===== config.mk =====
export PLATFORM = asap7
export DESIGN_NAME = instr_decode_flat
export DESIGN_NICKNAME = d
export VERILOG_FILES = /design/src/rtl/instr_decode_pkg.sv /design/src/rtl/instr_decode_if.sv /design/src/rtl/instr_decode_cmd_lut.sv /design/src/rtl/instr_decode.sv /design/src/flat_wrapper.sv
export SDC_FILE = /design/constraint.sdc
export NUM_CORES = 1
export LEC_CHECK = 0
export ABC_AREA = 0
export BUFFER_PORTS_ARGS = -buffer_cell BUFx2_ASAP7_75t_R
export CAP_MARGIN = 20
export CELL_PAD_IN_SITES_DETAIL_PLACEMENT = 0
export CELL_PAD_IN_SITES_GLOBAL_PLACEMENT = 1
export CORE_MARGIN = 1
export CORE_UTILIZATION = 38
export CORNER = BC
export CTS_BUF_LIST = BUFx4_ASAP7_75t_R
export CTS_CLUSTER_SIZE = 25
export DETAILED_ROUTE_END_ITERATION = 8
export GPL_TIMING_DRIVEN = 0
export PLACE_DENSITY_LB_ADDON = 0.1
export SKIP_CTS_REPAIR_TIMING = 1
export SLEW_MARGIN = 20
export SYNTH_ARGS = -nofsm -noshare
export SYNTH_HDL_FRONTEND = slang
export SYNTH_HIERARCHICAL = 1
export SYNTH_MINIMUM_KEEP_SIZE = 0
export SYNTH_SLANG_ARGS = --single-unit

===== constraint.sdc =====
# times in ps, capacitances in fF
create_clock -name clk -period 350 [get_ports clk]
set_input_delay 52.5 -clock clk [delete_from_list [all_inputs] [get_ports clk]]
set_output_delay 52.5 -clock clk [all_outputs]
set_load 2 [all_outputs]

===== src/rtl/instr_decode_pkg.sv =====
// Shared MIPS decode constants: cmd codes consumed by the control FSM, opcode and funct values.
package instr_decode_pkg;

    typedef enum logic [3:0] {
        CMD_LW      = 4'd0,
        CMD_SW      = 4'd1,
        CMD_J       = 4'd2,
        CMD_JR      = 4'd3,
        CMD_JAL     = 4'd4,
        CMD_BEQ     = 4'd5,
        CMD_BNE     = 4'd6,
        CMD_XORI    = 4'd7,
        CMD_ADDI    = 4'd8,
        CMD_ADD     = 4'd9,
        CMD_SUB     = 4'd10,
        CMD_SLT     = 4'd11,
        CMD_ILLEGAL = 4'd15
    } cmd_e;

    localparam logic [5:0] OP_RTYPE = 6'h00;
    localparam logic [5:0] OP_LW    = 6'h23;
    localparam logic [5:0] OP_SW    = 6'h2B;
    localparam logic [5:0] OP_J     = 6'h02;
    localparam logic [5:0] OP_JAL   = 6'h03;
    localparam logic [5:0] OP_BEQ   = 6'h04;
    localparam logic [5:0] OP_BNE   = 6'h05;
    localparam logic [5:0] OP_XORI  = 6'h0E;
    localparam logic [5:0] OP_ADDI  = 6'h08;

    localparam logic [5:0] FN_JR    = 6'h08;
    localparam logic [5:0] FN_ADD   = 6'h20;
    localparam logic [5:0] FN_SUB   = 6'h22;
    localparam logic [5:0] FN_SLT   = 6'h2A;

    localparam logic [4:0] REG_RA   = 5'd31;

endpackage


===== src/rtl/instr_decode_if.sv =====
// Memory-side and decode-side signals of the instruction decode stage.
// Counter signals exist only when DECODE_STATS_EN is defined.
interface instr_decode_if #(
    parameter int DATA_W    = 32,
    parameter int CNT_W     = 32,
    parameter int ILL_CNT_W = 16
);
    logic              irWe;
    logic [DATA_W-1:0] memOut;
    logic [3:0]        cmd;
    logic [4:0]        rs;
    logic [4:0]        rt;
    logic [4:0]        rd;
    logic [DATA_W-1:0] sxi;
    logic [DATA_W-1:0] sxis;
    logic [25:0]       jAddr;
    logic [DATA_W-1:0] mdr;
    logic              irValid;
    logic              illegal;
    logic              illegalSeen;

    if (DATA_W < 32 || CNT_W < 1 || ILL_CNT_W < 1) begin : g_param_chk
        $error("instr_decode_if: DATA_W must be >= 32 and counter widths >= 1");
    end

`ifdef DECODE_STATS_EN
    logic [CNT_W-1:0]     instrCount;
    logic [ILL_CNT_W-1:0] illegalCount;

    modport master (
        output irWe, memOut,
        input  cmd, rs, rt, rd, sxi, sxis, jAddr, mdr, irValid, illegal, illegalSeen,
        input  instrCount, illegalCount
    );
    modport slave (
        input  irWe, memOut,
        output cmd, rs, rt, rd, sxi, sxis, jAddr, mdr, irValid, illegal, illegalSeen,
        output instrCount, illegalCount
    );
`else
    modport master (
        output irWe, memOut,
        input  cmd, rs, rt, rd, sxi, sxis, jAddr, mdr, irValid, illegal, illegalSeen
    );
    modport slave (
        input  irWe, memOut,
        output cmd, rs, rt, rd, sxi, sxis, jAddr, mdr, irValid, illegal, illegalSeen
    );
`endif

endinterface


===== src/rtl/instr_decode_cmd_lut.sv =====
// Purely combinational opcode/funct -> cmd lookup; unknown encodings map to CMD_ILLEGAL.
module cmd_lut
    import instr_decode_pkg::*;
(
    input  logic [5:0] opcode,
    input  logic [5:0] funct,
    output cmd_e       cmd
);

    always_comb begin
        cmd = CMD_ILLEGAL;
        case (opcode)
            OP_LW:   cmd = CMD_LW;
            OP_SW:   cmd = CMD_SW;
            OP_J:    cmd = CMD_J;
            OP_JAL:  cmd = CMD_JAL;
            OP_BEQ:  cmd = CMD_BEQ;
            OP_BNE:  cmd = CMD_BNE;
            OP_XORI: cmd = CMD_XORI;
            OP_ADDI: cmd = CMD_ADDI;
            OP_RTYPE: begin
                case (funct)
                    FN_JR:   cmd = CMD_JR;
                    FN_ADD:  cmd = CMD_ADD;
                    FN_SUB:  cmd = CMD_SUB;
                    FN_SLT:  cmd = CMD_SLT;
                    default: cmd = CMD_ILLEGAL;
                endcase
            end
            default: cmd = CMD_ILLEGAL;
        endcase
    end

endmodule


===== src/rtl/instr_decode.sv =====
// Instruction register + decode stage of the multicycle MIPS CPU.
// Optional retired/illegal counters under DECODE_STATS_EN.
module instr_decode
    import instr_decode_pkg::*;
#(
    parameter int DATA_W    = 32,
    parameter int CNT_W     = 32,
    parameter int ILL_CNT_W = 16
) (
    input  logic           clk,
    input  logic           rst,
    instr_decode_if.slave  bus
);

    if (DATA_W < 32 || CNT_W < 1 || ILL_CNT_W < 1) begin : g_param_chk
        $error("instr_decode: DATA_W must be >= 32 and counter widths >= 1");
    end

    logic [DATA_W-1:0] ir_q, ir_d;
    logic [DATA_W-1:0] mdr_q, mdr_d;
    logic              ir_valid_q, ir_valid_d;
    logic              ill_seen_q, ill_seen_d;
    logic              ill_load;
    cmd_e              ir_cmd, mem_cmd, cmd;
    logic [DATA_W-1:0] sext16;

    cmd_lut u_ir_lut (
        .opcode (ir_q[31:26]),
        .funct  (ir_q[5:0]),
        .cmd    (ir_cmd)
    );

    // Second lookup on the incoming word lets illegalSeen set on the load edge itself.
    cmd_lut u_mem_lut (
        .opcode (bus.memOut[31:26]),
        .funct  (bus.memOut[5:0]),
        .cmd    (mem_cmd)
    );

    always_comb begin
        ill_load   = bus.irWe && (mem_cmd == CMD_ILLEGAL);
        ir_d       = bus.irWe ? bus.memOut : ir_q;
        ir_valid_d = ir_valid_q | bus.irWe;
        ill_seen_d = ill_seen_q | ill_load;
        mdr_d      = bus.memOut;
    end

    always_ff @(posedge clk or posedge rst) begin
        if (rst) begin
            ir_q       <= '0;
            mdr_q      <= '0;
            ir_valid_q <= 1'b0;
            ill_seen_q <= 1'b0;
        end else begin
            ir_q       <= ir_d;
            mdr_q      <= mdr_d;
            ir_valid_q <= ir_valid_d;
            ill_seen_q <= ill_seen_d;
        end
    end

    always_comb begin
        cmd    = ir_valid_q ? ir_cmd : CMD_ILLEGAL;
        sext16 = {{(DATA_W-16){ir_q[15]}}, ir_q[15:0]};
    end

    assign bus.cmd         = cmd;
    assign bus.rs          = ir_q[25:21];
    assign bus.rt          = ir_q[20:16];
    assign bus.rd          = (cmd == CMD_JAL) ? REG_RA : ir_q[15:11];
    assign bus.sxi         = (cmd == CMD_XORI) ? {{(DATA_W-16){1'b0}}, ir_q[15:0]} : sext16;
    assign bus.sxis        = {sext16[DATA_W-3:0], 2'b00};
    assign bus.jAddr       = ir_q[25:0];
    assign bus.mdr         = mdr_q;
    assign bus.irValid     = ir_valid_q;
    assign bus.illegal     = ir_valid_q && (cmd == CMD_ILLEGAL);
    assign bus.illegalSeen = ill_seen_q;

`ifdef DECODE_STATS_EN
    logic [CNT_W-1:0]     instr_cnt_q, instr_cnt_d;
    logic [ILL_CNT_W-1:0] ill_cnt_q, ill_cnt_d;

    // Both counters saturate at all-ones rather than wrapping.
    always_comb begin
        instr_cnt_d = instr_cnt_q;
        ill_cnt_d   = ill_cnt_q;
        if (bus.irWe && (instr_cnt_q != '1))
            instr_cnt_d = instr_cnt_q + CNT_W'(1);
        if (ill_load && (ill_cnt_q != '1))
            ill_cnt_d = ill_cnt_q + ILL_CNT_W'(1);
    end

    always_ff @(posedge clk or posedge rst) begin
        if (rst) begin
            instr_cnt_q <= '0;
            ill_cnt_q   <= '0;
        end else begin
            instr_cnt_q <= instr_cnt_d;
            ill_cnt_q   <= ill_cnt_d;
        end
    end

    assign bus.instrCount   = instr_cnt_q;
    assign bus.illegalCount = ill_cnt_q;
`endif

endmodule


===== src/flat_wrapper.sv =====
// flat-port wrapper written by rule: the top's interface ports become plain ports
module instr_decode_flat import instr_decode_pkg::*;
#(
    parameter int DATA_W    = 32,
    parameter int CNT_W     = 32,
    parameter int ILL_CNT_W = 16
)
  (clk, rst, bus_irWe, bus_memOut, bus_cmd, bus_rs, bus_rt, bus_rd, bus_sxi, bus_sxis, bus_jAddr, bus_mdr, bus_irValid, bus_illegal, bus_illegalSeen);
  instr_decode_if #(.DATA_W(DATA_W), .CNT_W(CNT_W), .ILL_CNT_W(ILL_CNT_W)) bus_i ();
  input  logic clk;
  input  logic rst;
  input wire logic [$bits(bus_i.irWe)-1:0] bus_irWe;
  input wire logic [$bits(bus_i.memOut)-1:0] bus_memOut;
  output wire logic [$bits(bus_i.cmd)-1:0] bus_cmd;
  output wire logic [$bits(bus_i.rs)-1:0] bus_rs;
  output wire logic [$bits(bus_i.rt)-1:0] bus_rt;
  output wire logic [$bits(bus_i.rd)-1:0] bus_rd;
  output wire logic [$bits(bus_i.sxi)-1:0] bus_sxi;
  output wire logic [$bits(bus_i.sxis)-1:0] bus_sxis;
  output wire logic [$bits(bus_i.jAddr)-1:0] bus_jAddr;
  output wire logic [$bits(bus_i.mdr)-1:0] bus_mdr;
  output wire logic [$bits(bus_i.irValid)-1:0] bus_irValid;
  output wire logic [$bits(bus_i.illegal)-1:0] bus_illegal;
  output wire logic [$bits(bus_i.illegalSeen)-1:0] bus_illegalSeen;
  assign bus_i.irWe = bus_irWe;
  assign bus_i.memOut = bus_memOut;
  assign bus_cmd = bus_i.cmd;
  assign bus_rs = bus_i.rs;
  assign bus_rt = bus_i.rt;
  assign bus_rd = bus_i.rd;
  assign bus_sxi = bus_i.sxi;
  assign bus_sxis = bus_i.sxis;
  assign bus_jAddr = bus_i.jAddr;
  assign bus_mdr = bus_i.mdr;
  assign bus_irValid = bus_i.irValid;
  assign bus_illegal = bus_i.illegal;
  assign bus_illegalSeen = bus_i.illegalSeen;
  instr_decode #(.DATA_W(DATA_W), .CNT_W(CNT_W), .ILL_CNT_W(ILL_CNT_W)) u_core (.clk(clk), .rst(rst), .bus(bus_i));
endmodule

==> results of run 1 <==
metal layers:
metal  global-route usage [%]  part of all wire [%]  vias up
M1                          -                     -     1703
M2                       15.7                    38     2176
M5                       4.47                   6.7        0
M7                          0                     0        -
M4                       3.16                    11       91
M3                       13.2                    45      255
M6                          0                     0        0
cell usage in the layout (no fill, tap or decap), drive strengths merged, types with 6 or more instances in the layout:
master     instances
INV              123
DFFASRHQN         66
OA21              38
AND3               6
NAND2             45
NOR2               6
OR2                7
OR4               13
TIEHI             66
BUF              314
critical path: cells and delay by family, from the launching register on:
family / cells / cell delay (ps)
and+or+nand+nor: 4 / 91
buffers and inverters: 3 / 45
DFF: 1 / 43
AOI/OAI and AO/OA: 2 / 57
logic make-up after synthesis:
| kind of cell | after synthesis |
|---|---|
| compound gates | 52 |
| flops | 66 |
| buf+inv | 229 |
| simple gates | 92 |
| other cells | 2 |
| xor+xnor | 4 |
cell type report:
cell class / count / area (um^2) / area share [%]
inverters: 116 / 5.23 / 6.95
multi-input cells: 149 / 15.1 / 20.1
tie cells: 68 / 2.97 / 3.95
flip-flops and latches: 66 / 25.0 / 33.2
well taps: 86 / 2.51 / 3.33
repair buffers: 195 / 14.7 / 19.5
clock buffers: 9 / 0.919 / 1.22
clock inverters: 7 / 0.467 / 0.619
plain buffers: 110 / 8.38 / 11.1
registers in the layout, summed over array words and instances, names as in the netlist:
signal                  cells
u_core/ir_q                32
u_core/bus.mdr             32
u_core/bus.irValid          1
u_core/bus.illegalSeen      1
power by group:
part           internal, mW  switching [mW]
sequential            0.253         0.00740
clock                0.0692           0.106
combinational         0.136           0.129
synthesized netlist by cell type (3+ instances only):
cell type and instances:
BUFx2 105, OR2x2 4, BUFx6f 5, OR4x1 12
INVx1 116, DFFASRHQNx1 66, AND3x1 6, NOR2x1 6
XNOR2x2 4, AND4x1 5, AO32x1 4, OA22x2 4
NAND2x1 45, OA21x2 37, AND2x2 4, OR2x4 3
stage by stage:
step | TNS, ps | cell area (um^2)
2_1_floorplan | 0 | 56.8
3_3_place_gp | 0 | 72.1
3_5_place_dp | 0 | 72.4
4_1_cts | -51.0 | 73.8
5_1_grt | -9.18 | 75.3
6_report | 0 | 75.3
worst max-delay path by stage:
stage                              to  cells past startpoint
after global placement      bus_rd[1]                     10
after global routing      bus_sxi[24]                      9
after detailed placement    bus_rd[1]                     10
after CTS                   bus_rd[1]                     10
after floorplan             bus_rd[0]                      9
final                     bus_sxi[24]                      9
==> impl_metrics.ini, run 1 <==
[logic_synthesis]
synthDominantCellAreaShare_pct = 46.4
yosysSeqAreaShare_pct = 46.4
mappedNetlistArea_um2 = 53.9
synth_top_flop_cell = DFFASRHQNx1
synth_xor_area_share_pct = 1.19
ys_seq_elements = 66
async_flop_share_pct = 100
synth_area_leader_cell = DFFASRHQNx1
post_synth_inst_count = 445
synth-compound-area-share_pct = 10.8
synth_comb_area_leader = buffers and inverters
yosys.cell_types.count = 29
synth_warnings = 35
synth_simple_gate_area_share_pct = 15.9
synth-adder-area-share_pct = 0
largest_cells_by_area_after_synthesis = DFFASRHQNx1, BUFx2, INVx1
synth_area_per_cell_um2 = 0.121

[global_route]
grt_usage_pct = 7.34
grt_first_pass_wirelength_mm = 1.81
overflow = 0
vias_in_the_first_global_route = 3891
grt_start_max_net_pins = 36

[worst_hold_path]
whs_path_depth = 1
hold_path.startpoint = bus_memOut[20]
hp_class = input pin to flip-flop
min_to = u_core/bus.mdr[20]

[power_and_ir_drop]
max-vdd-ir-drop_uv = 2580
cellLeakagePower_nw = 38.3
power_uw = 701
pwr_density_cell_nw_per_um2 = 9310

[setup_path]
critPathSlowestCell = DFFASRHQNx1
reg2reg_depth = 2
critPathCaptureType = output port
cpMostUsedCell = BUFx3
path_cells = INVx2 -> OR5x1 -> NOR2x1 -> OA211x2 -> OR4x1 -> NAND3x1 -> OA21x2 -> BUFx3 -> BUFx3
start_kind = flip-flop
timing.critical_path.slowest_cell_delay_ps = 43
timing_worst_setup_path_type = flip-flop to output port
r2r_endpoint = u_core/ir_q[15]
ff2ff_setup_slack_ps = 221
cp_max_fo = 8
critPathArrivalTime_ps = 287
timing.critical_path.from = u_core/ir_q[27]
timing.rr.start = u_core/ir_q[15]
critPathRequiredTime_ps = 298

[clock_tree]
clock_tree.htree_level_count = 3
clk_transition_reported_paths_ps = 17
tritoncts_clock_tree = built
clk_path_buf_depth = 2
clkSinkCount = 66
worst_skew_pair.late_latency_ps = 46
clk_root_buffer_cell = BUFx4
cts_inserted_buffers = 9

[drt]
drt_wl_total_mm = 1.16
drt_first_pass_iters = 2
detail-route-antenna-nets = 0
avgRoutedWirePerCell_um = 1.44
drt_first_iter_violations = 144
via_count = 4225
wl_m3_um = 516
avgViaCountPerCell = 5.24
drt-m2-wl_um = 436
m4RoutedLength_um = 126
drc_errors = 0

[sta]
period_needed_ps = 339
setup_viol = 0
rsz0062_at_grt = yes
timing.hold.ws_ps = 3.84
report.final.hold_viol_count = 0
max_freq_mhz = 2950
fin_crit_sh_pct = 96.9
worst_pin_slew_ps = 113
post-route-worst-setup-slack_ps = 10.8
slew_headroom_pct = 64.5
finClkSkew_ps = 0
final-max-slew-violation-count = 0

[floorplanning]
floorplan.io_pins = 179
die-height_um = 13.9
die_x_um = 13.9
num_rows = 43
design.core.area_um2 = 138
floorplan.initialDensity_pct = 39.1
die_area_um2 = 194

[layout]
antennaDiodeCount = 0
layout-drive-gt1-share_pct = 54.7
layoutNonFillerInstCount = 806
design.final.nets = 750
flow.area_growth_from_synthesis_pct = 39.8
fillers = 795
postLayoutCoreUtil_pct = 54.6

[placement]
port-buffer-count = 175
dp_hpwl_um = 912
numPlacedInstances = 773
post-place-ws_ps = 46.8
place.gp.congestion = 0.539

[run_status]
outcome = complete, no violations

[flow_run]
max-cap-violations = 0
No activity file was read; power rests on OpenSTA's default activity.
==> inputs of run 2 (changes only) <==
--- a/config.mk
+++ b/config.mk
@@ -5,7 +5,7 @@
 export SDC_FILE = /design/constraint.sdc
 export NUM_CORES = 1
 export LEC_CHECK = 0
-export ABC_AREA = 0
+export ABC_AREA = 1
 export BUFFER_PORTS_ARGS = -buffer_cell BUFx2_ASAP7_75t_R
 export CAP_MARGIN = 20
 export CELL_PAD_IN_SITES_DETAIL_PLACEMENT = 0
@@ -14,7 +14,7 @@
 export CORE_UTILIZATION = 38
 export CORNER = BC
 export CTS_BUF_LIST = BUFx4_ASAP7_75t_R
-export CTS_CLUSTER_SIZE = 25
+export CTS_CLUSTER_SIZE = 20
 export DETAILED_ROUTE_END_ITERATION = 8
 export GPL_TIMING_DRIVEN = 0
 export PLACE_DENSITY_LB_ADDON = 0.1
==> impl_metrics.ini, run 2 <==
[placement]
numPlacedInstances = 776
place.gp.congestion = 0.538
placed_area_um2 = 74.9
post-place-ws_ps = 36.0
dp_hpwl_um = 944
port-buffer-count = 175

[power_and_ir_drop]
power_uw = 718
pwr_density_cell_nw_per_um2 = 9250
cellLeakagePower_nw = 36.6
max-vdd-ir-drop_uv = 1940

[layout]
antennaDiodeCount = 0
flow.area_growth_from_synthesis_pct = 38.6
multiInputGateArea_um2 = 18.7
layoutNonFillerInstCount = 806
layout.cell_area.non_filler_um2 = 77.7
register_area_um2 = 25.0
design.final.nets = 748
layout_common_cells = BUFx2, INVx1, NOR2x1
layout_commonest_cell = BUFx2
fillers = 845
layout-drive-gt1-share_pct = 49.3
postLayoutCoreUtil_pct = 54.0

[global_route]
grt.busiest_layer = M2
grt_use_m4_pct = 3.08
overflow = 0
m2_usage_pct = 14.0
grt_use_m3_pct = 13.3
grt_first_pass_wirelength_mm = 1.78
grt_start_max_net_pins = 34
grt_usage_pct = 7.02
vias_in_the_first_global_route = 3979

[drt]
avgViaCountPerCell = 5.04
drt-m2-wl_um = 408
via_count = 4062
avgRoutedWirePerCell_um = 1.40
drt_wl_total_mm = 1.13
detail-route-antenna-nets = 0
drt_first_pass_iters = 3
drc_errors = 0
drt_first_iter_violations = 59
wl_m3_um = 504
m4RoutedLength_um = 124

[logic_synthesis]
yosysSeqAreaShare_pct = 44.7
post_synth_inst_count = 445
synthMostInstantiatedCell = BUFx2
synth_warnings = 35
async_flop_share_pct = 100
largest_cells_by_area_after_synthesis = DFFASRHQNx1, BUFx2, NOR2x1
synth_area_per_cell_um2 = 0.126
ys_seq_elements = 66
synth_area_leader_cell = DFFASRHQNx1
synthDominantCellAreaShare_pct = 44.7
yosys.cell_types.count = 25
synth_top_flop_cell = DFFASRHQNx1
mappedNetlistArea_um2 = 56.0
synth_common_cells = BUFx2, INVx1, NOR2x1

[clock_tree]
clk_path_buf_depth = 2
clk_root_buffer_cell = BUFx4
tritoncts_clock_tree = built
worst_skew_pair.late_latency_ps = 47
cts_inserted_buffers = 9
clock_tree.htree_level_count = 3
clk_transition_reported_paths_ps = 18
clkSinkCount = 66

[sta]
final-max-slew-violation-count = 0
slew_headroom_pct = 77.6
fin_crit_sh_pct = 96.1
setup_viol = 0
report.final.hold_viol_count = 0
max_freq_mhz = 2970
post-route-worst-setup-slack_ps = 13.8
period_needed_ps = 336
timing.hold.ws_ps = 3.37
setup-tns-final_ps = 0
worst_pin_slew_ps = 71.8
finClkSkew_ps = 0

[setup_path]
path_buf_inv = 7
timing.rr.start = u_core/bus.irValid
start_kind = flip-flop
critPathCaptureType = output port
timing.critical_path.slowest_cell_delay_ps = 47
timing.critical_path.from = u_core/ir_q[27]
critPathArrivalTime_ps = 284
critPathRequiredTime_ps = 298
cp_max_fo = 16
cpLargestDelayFamily = buffers and inverters
critPathSlowestCell = DFFASRHQNx1
path_cells = INVx2 -> INVx1 -> NOR2x1 -> AND3x4 -> NOR2x1 -> INVx1 -> OAI21x1 -> INVx2 -> NOR3x1 -> AOI21x1 -> BUFx6f -> BUFx2 -> BUFx2
timing_worst_setup_path_type = flip-flop to output port

[worst_hold_path]
hold_path.startpoint = bus_memOut[16]
hp_class = input pin to flip-flop

[floorplanning]
die-height_um = 14.1
die_x_um = 14.1
num_rows = 44
floorplan.initialDensity_pct = 39.0
design.core.area_um2 = 144
die_area_um2 = 200
floorplan.io_pins = 179

[flow_run]
max-cap-violations = 0

[run_status]
outcome = complete, no violations
## run 2: final timing paths
| path | cells after the start | to | slack, ps |
|---|---|---|---|
| setup / recovery | 13 | bus_sxi[17] | 14 |
| max in group asynchronous | 5 | u_core/ir_q[8] | 269 |
| setup reg to reg | 3 | u_core/bus.irValid | 248 |
| min in group asynchronous | 3 | u_core/bus.mdr[20] | 14 |
| hold / removal | 1 | u_core/bus.mdr[16] | 3 |
| hold reg to reg | 1 | u_core/bus.illegalSeen | 37 |
## run 2: cell families after synthesis
family	after synthesis	share of synthesized area, %
flip-flops	66	44.7
buffers and inverters	199	21.9
AND/OR/NAND/NOR	134	25.6
AO/OA/AOI/OAI	44	7.75
other	2	0.156
## run 2: power breakdown
| group | internal [mW] | switching (mW) |
|---|---|---|
| clock network | 0.0718 | 0.112 |
| registers | 0.245 | 0.0134 |
| logic | 0.131 | 0.145 |
## run 2: per-layer routing
metal  part of all wire (%)  vias to the layer above
M3                       45                      229
M1                        -                     1676
M4                       11                      101
M6                        0                        0
M2                       36                     2056
M5                      8.1                        0
M7                        0                        -
## run 2: layout make-up
class	instances	share of cell area (%)
clock inverter	7	0.695
timing repair buffer	191	18.8
inverter	92	5.44
multi-input combinational	178	24.0
tie	68	3.83
buffer	107	10.5
tap	88	3.30
clock buffer	9	1.18
sequential	66	32.2
==> inputs of run 3 (changes only) <==
--- a/config.mk
+++ b/config.mk
@@ -6,7 +6,7 @@
 export NUM_CORES = 1
 export LEC_CHECK = 0
 export ABC_AREA = 1
-export BUFFER_PORTS_ARGS = -buffer_cell BUFx2_ASAP7_75t_R
+export BUFFER_PORTS_ARGS = -buffer_cell BUFx4_ASAP7_75t_R
 export CAP_MARGIN = 20
 export CELL_PAD_IN_SITES_DETAIL_PLACEMENT = 0
 export CELL_PAD_IN_SITES_GLOBAL_PLACEMENT = 1
==> impl_metrics.ini, run 3 (same netlist as run 2, synthesis figures left out) <==
[sta]
fin_crit_sh_pct = 96.1
finClkSkew_ps = 0
timing.hold.ws_ps = 8.24
setup-tns-final_ps = 0
setup_viol = 0
post-route-worst-setup-slack_ps = 13.7
max_freq_mhz = 2970
worst_pin_slew_ps = 73.2
period_needed_ps = 336
slew_headroom_pct = 77.1
final-max-slew-violation-count = 0
report.final.hold_viol_count = 0

[setup_path]
cpLargestDelayFamily = buffers and inverters
critPathSlowestCell = DFFASRHQNx1
path_cells = INVx2 -> NOR2x2 -> BUFx6f -> NAND3x2 -> NAND2x2 -> NOR2x1 -> NAND2x2 -> NAND2x2 -> AOI21x1 -> INVx1 -> AOI21x1 -> BUFx6f -> BUFx2 -> BUFx4
timing.rr.start = u_core/bus.irValid
timing.critical_path.slowest_cell_delay_ps = 49
start_kind = flip-flop
cpMostUsedCell = NAND2x2
critPathArrivalTime_ps = 284
timing_worst_setup_path_type = flip-flop to output port
timing.critical_path.from = u_core/ir_q[31]
path_buf_inv = 6
critPathRequiredTime_ps = 298
critPathCaptureType = output port
cp_max_fo = 8

[power_and_ir_drop]
power_uw = 774
comb_power_share_pct = 43.2
cellLeakagePower_nw = 43.6
power.sequential.fraction_pct = 33.3
power_switching_uw = 274
power.switching_fraction_pct = 35.3
share_clk_of_total_power_pct = 23.5
max-vdd-ir-drop_uv = 1980
pint_uw = 501
pwr_density_cell_nw_per_um2 = 9250

[clock_tree]
tritoncts_clock_tree = built
clk_path_buf_depth = 2
clkSinkCount = 66
clk_root_buffer_cell = BUFx4
worst_skew_pair.late_latency_ps = 47
clk_transition_reported_paths_ps = 17
cts_inserted_buffers = 9
clock_tree.htree_level_count = 3

[global_route]
grt_first_pass_wirelength_mm = 1.82
grt_start_max_net_pins = 35
vias_in_the_first_global_route = 3944
overflow = 0
grt_usage_pct = 7.17

[drt]
drt_first_pass_iters = 3
avgRoutedWirePerCell_um = 1.44
via_count = 4106
drc_errors = 0
detail-route-antenna-nets = 0
drt_wl_total_mm = 1.17
drt_first_iter_violations = 46
avgViaCountPerCell = 5.07

[layout]
layout-drive-gt1-share_pct = 49.6
multiInputGateArea_um2 = 18.9
register_area_um2 = 25.0
antennaDiodeCount = 0
fillers = 827
layout_common_cells = BUFx4, BUFx2, INVx1
design.final.nets = 752
flow.area_growth_from_synthesis_pct = 49.5
layout_commonest_cell = BUFx4

[placement]
dp_hpwl_um = 966
port-buffer-count = 175
post-place-ws_ps = 33.4
place.gp.congestion = 0.538

[floorplanning]
num_rows = 44
floorplan.initialDensity_pct = 39.0
design.core.area_um2 = 144
die_x_um = 14.1
floorplan.io_pins = 179
die-height_um = 14.1
die_area_um2 = 200

[worst_hold_path]
hold_path.startpoint = bus_memOut[22]
hp_class = input pin to flip-flop

[flow_run]
max-cap-violations = 0

[run_status]
outcome = complete, no violations
-- run 3: cell types whose count changed in the layout (fill, tap and decap cells not counted), moves of 2 or more --
cell     previous run  this run
NAND2x1            25        22
INVx3               2         4
BUFx4f              1         8
INVx1              78        81
INVx2              16        12
BUFx2             282        92
BUFx4               9       177
BUFx3              10        26
BUFx6f              2         5
NAND2x2             5         8
-- run 3: routing by layer --
metal  track usage [%]  vias up  routed length, um
M1                   -     1684                  -
M2                14.7     2088                424
M3                13.5      234                529
M4                2.96      100                120
M5                4.27        0                 93
M6                   0        0                  0
M7                   0        -                  0
-- run 3: worst paths after layout --
path,end,slack [ps],cells after the start
min reg2reg,u_core/bus.illegalSeen,37,1
min in group asynchronous,u_core/bus.mdr[24],10,2
max in group asynchronous,u_core/ir_q[5],295,3
min,u_core/bus.mdr[22],8,1
max reg2reg,u_core/bus.irValid,249,3
max,bus_sxi[26],14,14
-- run 3: layout make-up --
cell class / count / area share (%)
Sequential cell: 66 / 29.9
Timing Repair Buffer: 195 / 24.4
Multi-Input combinational cell: 178 / 22.5
Buffer: 107 / 9.89
Inverter: 92 / 5.00
Tie cell: 68 / 3.55
Tap cell: 88 / 3.06
Clock buffer: 9 / 1.10
Clock inverter: 7 / 0.644
-- run 3: power by group through the flow --
stage	combinational (mW)	clock, mW	sequential, mW
floorplan	0.179	0	0.263
global placement	0.309	0	0.265
detailed placement	0.315	0	0.264
CTS	0.315	0.187	0.258
global route	0.350	0.195	0.259
finish	0.334	0.182	0.258
-- run 3: worst reg2reg max path: stages (launching register included) --
cell         delay [ps]
DFFASRHQNx1          42
BUFx4f               19
INVx2                12
OR2x2                16
-- run 3: through the flow --
stage | instance area [um^2] | std cells | util (%)
after CTS | 81.5 | 792 | 56.7
after global routing | 83.7 | 810 | 58.3
after detailed placement | 80.0 | 776 | 55.7
final | 83.7 | 810 | 58.3
after global placement | 79.3 | 774 | 55.2
after floorplan | 58.9 | 511 | -
